==> src/rtl/mem_arb_pkg.sv <==
// mem_arb_pkg: shared widths, FSM/owner types and default access budget for mem_port_arb
`ifndef XLEN
`define XLEN 32
`endif
package mem_arb_pkg;
  typedef enum logic [1:0] {IDLE, IF_BUSY, M_BUSY} state_e;
  typedef enum logic {OWN_IF, OWN_M} owner_e;
  localparam int TIMEOUT_CYC_DEF = 15;
endpackage

==> src/rtl/arb_timeout_cnt.sv <==
// arb_timeout_cnt: counts busy cycles since grant and flags the cycle the access budget runs out
module arb_timeout_cnt #(
  parameter int LIMIT = 15
) (
  input  logic clk,
  input  logic rst,
  input  logic clr,
  input  logic en,
  output logic expired
);
  logic [7:0] cnt_q, cnt_d;
  assign cnt_d = clr ? 8'd0 : en ? cnt_q + 8'd1 : cnt_q;
  assign expired = en & (cnt_q == 8'(LIMIT - 1));
  always_ff @(posedge clk or negedge rst)
    if (!rst) cnt_q <= '0;
    else cnt_q <= cnt_d;
endmodule

==> src/rtl/mem_port_arb.sv <==
// mem_port_arb: arbitrates fetch and M-stage accesses onto one memory bus with a per-access timeout.
// Define MEM_ARB_RR_EN for round-robin ties; otherwise M has fixed priority.
`ifndef XLEN
`define XLEN 32
`endif
module mem_port_arb
  import mem_arb_pkg::*;
#(
  parameter int TIMEOUT_CYC = TIMEOUT_CYC_DEF
) (
  input  logic              clk,
  input  logic              rst,
  input  logic              if_req,
  input  logic [`XLEN-1:0]  if_addr,
  output logic [`XLEN-1:0]  if_rdata,
  output logic              if_done,
  input  logic              m_req,
  input  logic              m_wr,
  input  logic [`XLEN-1:0]  m_addr,
  input  logic [`XLEN-1:0]  m_wdata,
  output logic [`XLEN-1:0]  m_rdata,
  output logic              m_done,
  output logic              bus_req,
  output logic              bus_wr,
  output logic [`XLEN-1:0]  bus_addr,
  output logic [`XLEN-1:0]  bus_wdata,
  input  logic [`XLEN-1:0]  bus_rdata,
  input  logic              bus_ack,
  output logic              stall_if,
  output logic              stall_m,
  output logic              bus_err
);
  state_e state_q, state_d;
  logic [`XLEN-1:0] addr_q, addr_d, wdata_q, wdata_d;
  logic wr_q, wr_d, cif_q, cif_d, cm_q, cm_d;
  logic busy, expired, fin, if_ok, m_ok, prio_m, gnt_m, gnt_if;
  assign busy = state_q != IDLE;
`ifdef MEM_ARB_RR_EN
  owner_e last_q, last_d;
  assign prio_m = last_q == OWN_IF;
  assign last_d = gnt_m ? OWN_M : gnt_if ? OWN_IF : last_q;
  always_ff @(posedge clk or negedge rst)
    if (!rst) last_q <= OWN_IF;
    else last_q <= last_d;
`else
  assign prio_m = 1'b1;
`endif
  arb_timeout_cnt #(.LIMIT(TIMEOUT_CYC)) u_tmo (
    .clk(clk), .rst(rst), .clr(gnt_m | gnt_if), .en(busy), .expired(expired)
  );
  // a requester that just completed sits out one IDLE cycle so the other cannot starve
  always_comb begin
    fin = busy & (bus_ack | expired);
    if_ok = if_req & ~cif_q;
    m_ok = m_req & ~cm_q;
    gnt_m = ~busy & m_ok & (~if_ok | prio_m);
    gnt_if = ~busy & if_ok & ~gnt_m;
    state_d = gnt_m ? M_BUSY : gnt_if ? IF_BUSY : fin ? IDLE : state_q;
    addr_d = gnt_m ? m_addr : gnt_if ? if_addr : addr_q;
    wdata_d = gnt_m ? m_wdata : wdata_q;
    wr_d = gnt_m ? m_wr : gnt_if ? 1'b0 : wr_q;
    if_done = fin & (state_q == IF_BUSY);
    m_done = fin & (state_q == M_BUSY);
    cif_d = if_done;
    cm_d = m_done;
    if_rdata = (if_done & bus_ack) ? bus_rdata : '0;
    m_rdata = (m_done & bus_ack) ? bus_rdata : '0;
    bus_req = busy & (bus_ack | ~expired);
    bus_err = busy & expired & ~bus_ack;
    bus_wr = busy & wr_q;
    bus_addr = addr_q;
    bus_wdata = wdata_q;
    stall_if = if_req & ~if_done;
    stall_m = m_req & ~m_done;
  end
  always_ff @(posedge clk or negedge rst)
    if (!rst) begin
      state_q <= IDLE;
      addr_q <= '0;
      wdata_q <= '0;
      wr_q <= 1'b0;
      cif_q <= 1'b0;
      cm_q <= 1'b0;
    end else begin
      state_q <= state_d;
      addr_q <= addr_d;
      wdata_q <= wdata_d;
      wr_q <= wr_d;
      cif_q <= cif_d;
      cm_q <= cm_d;
    end
endmodule

==> config.mk <==
export PLATFORM = asap7
export DESIGN_NAME = mem_port_arb
export DESIGN_NICKNAME = d
export VERILOG_FILES = /design/src/rtl/mem_arb_pkg.sv /design/src/rtl/arb_timeout_cnt.sv /design/src/rtl/mem_port_arb.sv
export SDC_FILE = /design/constraint.sdc
export NUM_CORES = 1
export LEC_CHECK = 0
export BUFFER_PORTS_ARGS = -buffer_cell BUFx2_ASAP7_75t_R
export CAP_MARGIN = 20
export CORE_ASPECT_RATIO = 2
export CORE_MARGIN = 1.5
export CORE_UTILIZATION = 30
export CORNER = BC
export DETAILED_ROUTE_END_ITERATION = 7
export GPL_TIMING_DRIVEN = 0
export PLACE_DENSITY = 0.59
export SLEW_MARGIN = 20
export SYNTH_ARGS = -nofsm -noshare
export SYNTH_HDL_FRONTEND = slang
export SYNTH_SLANG_ARGS = --single-unit
==> constraint.sdc <==
# times in ps, capacitances in fF
create_clock -name clk -period 344 [get_ports clk]
set_clock_uncertainty 5 [all_clocks]
set_input_delay 34.4 -clock clk [delete_from_list [all_inputs] [get_ports clk]]
set_output_delay 34.4 -clock clk [all_outputs]
set_load 10 [all_outputs]
* Word level (Yosys, flattened, before mapping)
Index checks and enable logic that the tools add are counted.
** Word-level totals
- Bits in writable memories :: 0
- Latch bits :: 0
- Flip-flop bits (word level) :: 77
- Memories kept :: 0
- Logic and storage cells :: 54
- Memory bits (read-only) :: 0
- Output and inout port bits :: 135
** Cells by class
- Bitwise gates (word level) :: 28
- Magnitude comparators :: 0
- Shift-type cells :: 0
- Multiply operators :: 0
- Divide/modulo/power cells :: 0
- Equal/unequal tests :: 3
- Muxes and demuxes :: 11
- Reduce and logical (&&, ||, !) cells :: 4
- Add/subtract/negate cells :: 1
** Operators by type and width (number)
- two-way mux 32 bit :: 4
- AND 1 bit :: 17
- two-way mux 8 bit :: 2
- adder 8 x 1 -> 8 bit (second input constant) :: 1
- equality test 8 x 4 -> 1 bit (second input constant) :: 1
- NOT 1 bit :: 8
- two-way mux 2 bit :: 3
- nonzero test 2 bit :: 3
- bitwise OR 1 bit :: 3
- nonzero test 3 bit :: 1
- equality test 2 x 1 -> 1 bit (second input constant) :: 1
- equality test 2 bit (second input constant) :: 1
- two-way mux 1 bit :: 2

* Logic depth before layout (Yosys ltp)
Gate-level depths: netlist of run 1.
- Word-level depth :: 7
- Depth in mapped cells :: 7
- Mapped depth without buffers :: 4

* Cells and area by module
From an unflattened synthesis of run 1, not the netlist that was laid out.
** Unflattened totals
- Cell total of the unflattened synthesis :: 398
- Area, all modules :: 58.218 µm²
** By module, submodules not included
- mem_port_arb :: times used 1, area each 50.695 µm², cells each 346
- arb_timeout_cnt :: times used 1, area each 7.523 µm², cells each 52

* Worst setup path after synthesis of run 1
OpenSTA, ideal clock, no wires.
- Kind :: register -> output
- Start point :: register state_q[1]
- End point :: output port stall_if
- Slack :: 92.0 ps
- Path buffers :: 1
- Cell stages (with the launch flop) :: 6
- Arrival :: 212.6 ps
- Cells stage by stage :: DFFASRHQNx1 -> BUFx6f -> AO21x2 -> OR5x1 -> AOI211x1 -> NOR2x2
** Between the ends
- Word-level cells in the longest chain between the ends :: 7
- Elaborated cells between the ends (all ways) :: 8
- Classes of those cells :: eq/ne: 1; bitwise: 6; reduce/logical: 1
** RTL lines
- from (decl) :: line mem_port_arb.sv:33 : state_e state_q, state_d;
- from (signal assigned) :: line mem_port_arb.sv:85 : state_q <= state_d;
- nonzero test 2 bit :: line mem_port_arb.sv:37 : assign busy = state_q != IDLE;
- AND 1 bit :: line arb_timeout_cnt.sv:13 : assign expired = en & (cnt_q == 8'(LIMIT - 1));
- bitwise OR 1 bit :: line mem_port_arb.sv:53 : fin = busy & (bus_ack | expired);
- AND 1 bit :: line mem_port_arb.sv:53
- AND 1 bit (*) :: line mem_port_arb.sv:62 : if_done = fin & (state_q == IF_BUSY);
- net if_done :: line mem_port_arb.sv:16 : output logic if_done,
- NOT 1 bit (*) :: line mem_port_arb.sv:73 : stall_if = if_req & ~if_done;
- AND 1 bit (*) :: line mem_port_arb.sv:73
- to (decl) :: line mem_port_arb.sv:29 : output logic stall_if,
The timed path passes the listed nets; every way through them passes the cells marked *.

* Final worst setup path of run 1
- Start point :: register state_q[1]
- End point :: output port stall_m
** Between the ends
- Word-level cells in the longest chain between the ends :: 7
- Elaborated cells between the ends (all ways) :: 8
- Classes of those cells :: eq/ne: 1; bitwise: 6; reduce/logical: 1
** RTL lines
- nonzero test 2 bit :: line mem_port_arb.sv:37
- AND 1 bit :: line arb_timeout_cnt.sv:13
- bitwise OR 1 bit :: line mem_port_arb.sv:53
- AND 1 bit :: line mem_port_arb.sv:53
- AND 1 bit (*) :: line mem_port_arb.sv:63 : m_done = fin & (state_q == M_BUSY);
- NOT 1 bit (*) :: line mem_port_arb.sv:74 : stall_m = m_req & ~m_done;
- AND 1 bit (*) :: line mem_port_arb.sv:74
- to (decl) :: line mem_port_arb.sv:30 : output logic stall_m,
Mark *: on every way between the ends. The rest lies on a longest branch, timed or not.

==> results_dict.tcl, run 1 <==
set metrics [dict create \
    power.clock.fraction_pct 9.5 \
    yosysTopAreaCell "DFFASRHQNx1" \
    grt_overflow 0 \
    wl_per_cell_um 1.88 \
    p_int_mw 1.19 \
    grt_max_degree 33 \
    synth_fa_ha_area_share_pct 0 \
    cap_violations 0 \
    fin_crit_sh_pct 79.6 \
    grt_pass1_wl_mm 2.89 \
    synth.top_cells.by_area "DFFASRHQNx1, AND2x2, INVx1" \
    synth_xor_area_share_pct 0.508 \
    synth_sequential_area_ratio_pct 46.3 \
    drc 0 \
    crit_path_end_kind "output pin" \
    dp_slack_ps 123 \
    areaGrowthSynthToFinish_pct 50.5 \
    swShare_pct 52.7 \
    clk_pin_slew_ps 19 \
    n_antenna_cell 0 \
    cts_resized 0 \
    synth_flop_cell "DFFASRHQNx1" \
    htree_levels 3 \
    cp-start-kind "flip-flop" \
    synth_comb_area_leader "simple AND/OR/NAND/NOR gates" \
    pwr-share-seq_pct 25.8 \
    leakage_nw 49.8 \
    grt_usage_pct 7.38 \
    hold_violations 0 \
    synth-seq-cells 77 \
    worst-endpoint-required_ps 305 \
    grt_setup_unrepaired "no" \
    clk_latency_ps 48 \
    place_congestion 0.536 \
    tightest_slew_ps 57.4 \
    drt.antenna.violating_nets 0 \
    syn_area_per_cell_sq_um 0.131 \
    postCtsSetupBuffers 0 \
    hp-class "input port to flip-flop" \
    fin_setup_tns_ps 0 \
    start_util_pct 30.5 \
    clk_path_buf_depth 2 \
    cts-buffers-inserted 9 \
    yosys.area.top_type_share_pct 46.3 \
    finalSetupViolCount 0 \
    crit_arrival_ps 234 \
    core_area_sq_um 207 \
    cts_hold_buffers 14 \
    power_density_nw_per_um2 26400 \
    port-buffer-count 268 \
    slowest_delay_ps 44 \
    busiest_layer "M3" \
    dpl.hpwl_mm 1.62 \
    yosys.area_share.simple_pct 23.0 \
    slew_viol_final 0 \
    dieWidth_um 13.3 \
    first_pass_iters 4 \
    drt_wl_total_mm 1.93 \
    vias_per_cell 5.40 \
    nNetsFinal 1004 \
    grt_pass1_vias 5221 \
    die_h_um 23.5 \
    io_pins 269 \
    worst_path_dominant_cell_family "simple AND/OR/NAND/NOR gates" \
    status "finished, final reports clean" \
    path_class "flip-flop to output pin" \
    synth_compound_area_share_pct 18.6 \
    p_switching_mw 1.32 \
    synth-async-reset-ratio_pct 100 \
    ys_types 29 \
    max_freq_ghz 3.65 \
    path_buf_inv 2 \
    slowest_stage "DFFASRHQNx1" \
    worstPathMaxFanout 7 \
    synthCells 483 \
    num_vias 5540 \
    max_slew_margin_pct 82.1 \
    multi_input_area_sq_um 26.6 \
    clkSinkCount 77 \
    fillers 1123 \
    crit_chain "BUFx6f -> AO21x2 -> OR5x1 -> AOI211x1 -> NOR2x2 -> BUFx2" \
    use_m3_pct 14.5 \
    drt_first_iter_violations 66 \
    fin_crit_ps 274 \
    ir_worst_vdd_mv 8.17 \
    grt_use_m2_pct 14.2 \
    grtUsagem4_pct 4.03 \
    drive_gt1_share_pct 55.8 \
    setup_slack_ps 70.1 \
    pwr-share-comb_pct 64.7 \
    yosysWarnings 1 \
    cts_tree "done" \
    fp-row-count 75 \
    root_buffer "BUFx4" \
    die-area_sq_um 312 \
    seq_area_sq_um 29.2 \
    synth_area_sq_um 63.1 \
]
==> state kept, by name, indices dropped and copies added, names as in the netlist <==
signal and cells:
bus_addr 32, bus_wdata 32, cif_q 1, cm_q 1, state_q 2, u_tmo.cnt_q 8, wr_q 1
==> cell families (layout without fill, tap and decap cells) <==
logic type,count (synthesis),in the layout
and+or+nand+nor,163,163
other,1,77
buffers and inverters,133,449
AOI/OAI and AO/OA,107,107
xor gates and xnor gates,2,2
DFF,77,77
==> path summary, 6_finish.rpt <==
kind / startpoint / depth (start not counted) / slack [ps] / end
setup / recovery: state_q[1] / 6 / 70 / stall_m
hold / removal: m_wdata[7] / 3 / 4 / bus_wdata[7]
setup reg to reg: state_q[0] / 7 / 148 / bus_wdata[14]
hold reg to reg: bus_addr[22] / 1 / 34 / bus_addr[22]
max in group asynchronous: rst / 3 / 302 / bus_addr[5]
min in group asynchronous: rst / 3 / 6 / bus_wdata[25]
==> power groups by stage <==
| stage | registers (mW) | logic, mW | clock network [mW] |
|---|---|---|---|
| floorplan | 0.648 | 1.28 | 0 |
| global placement | 0.660 | 1.63 | 0 |
| detailed placement | 0.660 | 1.63 | 0 |
| CTS | 0.649 | 1.64 | 0.243 |
| global route | 0.658 | 1.69 | 0.253 |
| finish | 0.648 | 1.62 | 0.237 |
==> cell type report <==
cell class	count	share of cell area, %
buffer	29	2.90
clock buffer	11	1.40
clock inverter	5	0.507
inverter	104	4.79
multi-input combinational	272	28.0
sequential	77	30.7
tap	150	4.61
tie	77	3.55
timing repair buffer	300	23.6
==> placed cells by master, fill, tap and decap left out, types with 7 or more instances in the layout <==
cell,count
BUFx2,317
OA211x2,33
AOI21x1,33
TIEHIx1,77
BUFx4,9
AO21x1,32
AND3x1,7
DFFASRHQNx1,77
AND2x2,100
INVx1,104
BUFx6f,8
NAND2x1,40
==> stage by stage <==
stage	utilization [%]	hold slack, ps	power [mW]	cell area, sq um	cells
after CTS	45.4	0.0143	2.53	93.8	1009
after detailed placement	44.0	34.3	2.29	91.0	979
after global routing	45.9	0.0258	2.60	95.0	1025
after global placement	43.7	34.0	2.29	90.3	977
final	45.9	3.82	2.51	95.0	1025
after floorplan	-	12.5	1.93	66.4	559
==> metal layers <==
metal  vias to the layer above  routed length (um)
M5                           0                 128
M6                           0                   0
M2                        2875                 686
M1                        2185                   -
M3                         359                 897
M7                           -                   0
M4                         121                 217
==> worst register-to-register path, stage by stage (launching register included) <==
cell and delay [ps]:
DFFASRHQNx1 44, BUFx6f 17, AND4x1 26, BUFx3 22, BUFx6f 22, BUFx6f 18
AND2x2 19, AO21x1 11
==> Yosys cell counts, types with 2 or more instances <==
cell type	n
AOI21x1	33
BUFx6f	8
AND3x1	7
AO22x1	2
NOR2x1	2
OAI21x1	2
OR3x1	4
INVx1	104
DFFASRHQNx1	77
OR2x2	3
AND2x2	100
AO21x1	32
AOI211x1	2
BUFx2	19
OA211x2	33
OR5x1	2
NOR2x2	2
NAND2x1	40
(Power assumes the default switching activity.)
==> run 2: changes to the inputs <==
- clock period: 344 -> 280 ps (I/O delays scaled with it)
==> results_dict.tcl, run 2 (synthesis results as in run 1) <==
set metrics [dict create \
    dieWidth_um 13.3 \
    timing.hold.ws_ps 3.30 \
    grt_pass1_vias 5713 \
    drt_first_iter_violations 68 \
    power.clock.fraction_pct 9.2 \
    start_util_pct 30.5 \
    first_pass_iters 4 \
    fin_setup_tns_ps 0 \
    root_buffer "BUFx4" \
    slew_viol_final 0 \
    swShare_pct 52.0 \
    mostFrequentLayoutCells "BUFx2, INVx1, AND2x2, DFFASRHQNx1, TIEHIx1" \
    power_density_nw_per_um2 31500 \
    p_int_mw 1.52 \
    final_area_sq_um 100 \
    io_pins 269 \
    port-buffer-count 268 \
    ir_worst_vdd_mv 10.1 \
    crit_chain "BUFx6f -> AO21x2 -> OR5x1 -> AOI211x1 -> NOR2x2 -> BUFx2" \
    worstPathMaxFanout 7 \
    nNetsFinal 1076 \
    pwr-share-comb_pct 65.6 \
    fin_crit_sh_pct 95.5 \
    cts_resized 0 \
    num_vias 5873 \
    cp-start-kind "flip-flop" \
    die-area_sq_um 312 \
    drc 0 \
    cp-startpoint "state_q[1]" \
    crit_path_end_kind "output pin" \
    reg2regPathDepth 8 \
    setup_slack_ps 12.6 \
    vias_per_cell 5.35 \
    place_congestion 0.536 \
    grt_usage_pct 7.67 \
    fp-row-count 75 \
    rr_endpoint "bus_addr[12]" \
    drive_gt1_share_pct 59.1 \
    totalPowerFinal_mw 3.16 \
    fillers 1112 \
    grt_pass1_wl_mm 3.04 \
    clkSinkCount 77 \
    n_antenna_cell 0 \
    max_freq_ghz 3.74 \
    tightest_slew_ps 53.8 \
    dp.cells 979 \
    drt.antenna.violating_nets 0 \
    slowest_delay_ps 44 \
    cts_tree "done" \
    dpl_cell_area_sq_um 91.0 \
    htree_levels 3 \
    path_class "flip-flop to output pin" \
    pwr-share-seq_pct 25.2 \
    drt_wl_total_mm 1.98 \
    die_h_um 23.5 \
    max_slew_margin_pct 83.2 \
    status "finished, final reports clean" \
    final_common_cell "BUFx2" \
    cp-endpoint "stall_m" \
    layoutNonFillerInstCount 1097 \
    crit_arrival_ps 234 \
    cts-buffers-inserted 9 \
    cap_violations 0 \
    slowest_stage "DFFASRHQNx1" \
    dpl.hpwl_mm 1.62 \
    areaGrowthSynthToFinish_pct 58.8 \
    core_area_sq_um 207 \
    grt_setup_unrepaired "no" \
    fin_crit_ps 267 \
    clk_path_buf_depth 2 \
    final_core_util_pct 48.5 \
    hp-class "input port to flip-flop" \
    hold_violations 0 \
    r2r_start "state_q[0]" \
    clk_latency_ps 48 \
    finalSetupViolCount 0 \
    wl_per_cell_um 1.80 \
    leakage_nw 53.2 \
    grt_max_degree 33 \
    grt_overflow 0 \
    dp_slack_ps 65.5 \
    ff2ff_setup_slack_ps 74 \
    p_switching_mw 1.64 \
    clk_pin_slew_ps 19 \
    worst-endpoint-required_ps 247 \
]
-- run 2: worst min path at each step --
| stage | from | end | depth (start not counted) |
|---|---|---|---|
| 6_report | m_addr[22] | bus_addr[22] | 4 |
| 5_1_grt | m_addr[22] | bus_addr[22] | 4 |
| 4_1_cts | m_addr[15] | bus_addr[15] | 4 |
| 3_5_place_dp | rst | bus_wdata[17] | 1 |
| 3_3_place_gp | bus_addr[25] | bus_addr[25] | 1 |
| 2_1_floorplan | rst | bus_addr[0] | 0 |
-- run 2: per-layer routing --
metal | wire (um) | global-route usage [%] | share of wire, % | vias up
M7 | 0 | 0 | 0 | -
M6 | 0 | 0 | 0 | 0
M5 | 127 | 3.53 | 6.4 | 0
M4 | 207 | 3.72 | 10 | 124
M3 | 933 | 15.5 | 47 | 360
M2 | 708 | 14.9 | 36 | 3060
M1 | - | - | - | 2329
-- run 2: area by class of cell --
type | count | area, sq um | area share (%)
sequential | 77 | 29.2 | 29.1
timing repair buffer | 372 | 27.6 | 27.6
multi-input combinational | 272 | 26.6 | 26.5
inverter | 104 | 4.55 | 4.54
tap | 150 | 4.37 | 4.36
tie | 77 | 3.37 | 3.36
buffer | 29 | 2.76 | 2.75
clock buffer | 11 | 1.33 | 1.32
clock inverter | 5 | 0.481 | 0.480
-- run 2: timing repair --
| item | 4_1_cts | 5_1_grt |
|---|---|---|
| hold buffers | 100 | 2 |
| setup buffers | 0 | 0 |
| endpoints found under the hold margin | 80 | 2 |
-- run 2: worst max-delay path, delay by kind of cell (launching register included) --
kind	cells	cell delay (ps)
buf+inv	2	44
simple gates	2	49
flops	1	44
compound gates	2	48
-- run 2: power groups by stage --
stage / combinational, mW / clock [mW] / sequential [mW]
global placement: 2.00 / 0 / 0.810
finish: 2.07 / 0.292 / 0.796
global route: 2.15 / 0.311 / 0.809
detailed placement: 2.00 / 0 / 0.810
floorplan: 1.57 / 0 / 0.797
CTS: 2.09 / 0.299 / 0.798
==> run 3: changes to the inputs <==
- ABC_AREA: not set -> 1
- PLACE_DENSITY: 0.59 -> 0.58
==> results_dict.tcl, run 3 <==
set metrics [dict create \
    drt_wl_total_mm 2.19 \
    root_buffer "BUFx4" \
    grt_usage_pct 8.09 \
    yosysWarnings 1 \
    timing.hold.ws_ps 4.82 \
    p_switching_mw 1.91 \
    drc 0 \
    clkSinkCount 77 \
    synth_area_sq_um 67.6 \
    vias_per_cell 5.16 \
    yosysMostFrequentCell "NOR2x1" \
    clk_pin_slew_ps 20 \
    synthCells 535 \
    core_area_sq_um 223 \
    power_density_nw_per_um2 31100 \
    fp-row-count 78 \
    p_int_mw 1.57 \
    power.clock.fraction_pct 7.5 \
    pwr-share-seq_pct 23.0 \
    postCtsSetupBuffers 0 \
    slowest_delay_ps 55 \
    port-buffer-count 268 \
    hp-class "input port to asynchronous set/reset pin" \
    wl_per_cell_um 1.75 \
    n_antenna_cell 0 \
    cts_resized 0 \
    grt_pass1_vias 6373 \
    clk_latency_ps 49 \
    max_freq_ghz 3.76 \
    grt_pass1_wl_mm 3.39 \
    path_class "flip-flop to output pin" \
    nNetsFinal 1225 \
    worst_path_dominant_cell_family "flip-flops" \
    fin_crit_ps 266 \
    synth-async-reset-ratio_pct 100 \
    drive_gt1_share_pct 48.4 \
    cts-buffers-inserted 9 \
    yosys.area.top_type_share_pct 43.2 \
    num_vias 6455 \
    reg2regPathDepth 8 \
    final_common_cell "BUFx2" \
    crit_arrival_ps 233 \
    synth_compound_area_share_pct 18.9 \
    synth-seq-cells 77 \
    grt_max_degree 29 \
    pwr-share-comb_pct 69.5 \
    synth_xor_area_share_pct 0.474 \
    io_pins 269 \
    start_util_pct 30.3 \
    cp.depth 5 \
    final_core_util_pct 50.1 \
    yosysTopAreaCell "DFFASRHQNx1" \
    cap_violations 0 \
    drt.antenna.violating_nets 0 \
    synth_flop_cell "DFFASRHQNx1" \
    cts_tree "done" \
    areaGrowthSynthToFinish_pct 65.2 \
    path_buf_inv 2 \
    synth_fa_ha_area_share_pct 0 \
    hold_violations 0 \
    totalPowerFinal_mw 3.48 \
    slew_viol_final 0 \
    synth_comb_area_leader "simple AND/OR/NAND/NOR gates" \
    grt_setup_unrepaired "no" \
    synth.top_cells.by_area "DFFASRHQNx1, NOR2x1, OAI21x1" \
    ys_top_cells_by_count "NOR2x1, INVx1, DFFASRHQNx1" \
    drt_first_iter_violations 48 \
    finalSetupViolCount 0 \
    max_slew_margin_pct 74.0 \
    tightest_slew_ps 83.1 \
    htree_levels 3 \
    clk_path_buf_depth 2 \
    grt_overflow 0 \
    mostFrequentLayoutCells "BUFx2, NOR2x1, INVx1, DFFASRHQNx1, TIEHIx1" \
    status "finished, final reports clean" \
    die-area_sq_um 330 \
    place_congestion 0.555 \
    cp-start-kind "flip-flop" \
    crit_chain "INVx1 -> OR4x1 -> OAI21x1 -> AND2x2 -> BUFx2" \
    ir_worst_vdd_mv 8.68 \
    swShare_pct 54.8 \
    synth_sequential_area_ratio_pct 43.2 \
    dieWidth_um 13.6 \
    die_h_um 24.2 \
    syn_area_per_cell_sq_um 0.126 \
    dpl.hpwl_mm 1.75 \
    fin_setup_tns_ps 0 \
    slowest_stage "DFFASRHQNx1" \
    ys_types 26 \
    first_pass_iters 4 \
    fin_crit_sh_pct 94.9 \
    worst-endpoint-required_ps 247 \
    crit_path_end_kind "output pin" \
    yosys.area_share.simple_pct 25.9 \
    worstPathMaxFanout 6 \
    leakage_nw 53.1 \
]
-- run 3: changes by cell type after synthesis, sizes merged, moves of 3 or more --
cell and change:
OA21 +3, INV +7, NAND2 +4, OAI21 +71, OR2 -3, AOI21 -26
AND3 -6, AND2 -95, NOR2 +133, OA211 -33
-- run 3: repair_timing --
action                                  CTS  global route
hold buffers                            199             0
endpoints found under the setup margin    0             0
endpoints found under the hold margin    91             0
-- run 3: cell type report --
| type | instances | area (sq um) |
|---|---|---|
| Buffer | 30 | 2.90 |
| Sequential cell | 77 | 29.2 |
| Clock inverter | 6 | 0.554 |
| Inverter | 111 | 4.90 |
| Tap cell | 156 | 4.55 |
| Fill cell | 1194 | 111 |
| Timing Repair Buffer | 469 | 34.7 |
| Multi-Input combinational cell | 316 | 30.6 |
| Clock buffer | 10 | 0.991 |
| Tie cell | 77 | 3.37 |
-- run 3: worst register-to-register path, stage delays in order, from the launching register on --
cell,delay [ps]
DFFASRHQNx1,41
BUFx3,21
NAND2x2,26
NOR2x2,27
INVx3,19
BUFx4f,23
NOR2x1,20
OAI21x1,10
BUFx2,14
-- run 3: metal layers --
metal	track usage, %	part of all wire (%)	wire [um]	up-vias
M1	-	-	-	2632
M7	0	0	0	-
M6	0	0	0	0
M5	2.26	3.7	80	0
M3	16.4	47	1020	429
M4	5.00	14	314	72
M2	16.0	35	768	3322
-- run 3: kinds of logic after synthesis --
logic type | count (synthesis)
flip-flops | 77
other | 1
XOR/XNOR | 2
AO/OA/AOI/OAI | 118
AND/OR/NAND/NOR | 196
buffers and inverters | 141
-- run 3: power by group through the flow --
| stage | combinational, mW | sequential [mW] | clock, mW |
|---|---|---|---|
| floorplan | 1.80 | 0.798 | 0 |
| global placement | 2.24 | 0.812 | 0 |
| detailed placement | 2.25 | 0.810 | 0 |
| CTS | 2.44 | 0.799 | 0.269 |
| global route | 2.51 | 0.810 | 0.282 |
| finish | 2.42 | 0.799 | 0.262 |
-- run 3: final timing paths --
| check | from | endpoint | slack (ps) |
|---|---|---|---|
| setup reg to reg | state_q[1] | bus_addr[5] | 63 |
| max in group asynchronous | rst | bus_addr[4] | 209 |
| hold / removal | rst | bus_wdata[17] | 5 |
| setup / recovery | u_tmo.cnt_q[4] | if_done | 14 |
| min in group clk | m_wdata[7] | bus_wdata[7] | 7 |
| hold reg to reg | u_tmo.cnt_q[6] | u_tmo.cnt_q[6] | 34 |
-- run 3: through the flow --
stage / instances / worst slack (ps) / instance area, sq um
4_1_cts: 1252 / 11.5 / 112
6_report: 1252 / 14.3 / 112
5_1_grt: 1252 / 2.44 / 112
3_5_place_dp: 1037 / 68.2 / 95.7
2_1_floorplan: 611 / 80.5 / 71.0
3_3_place_gp: 1035 / 68.2 / 95.0
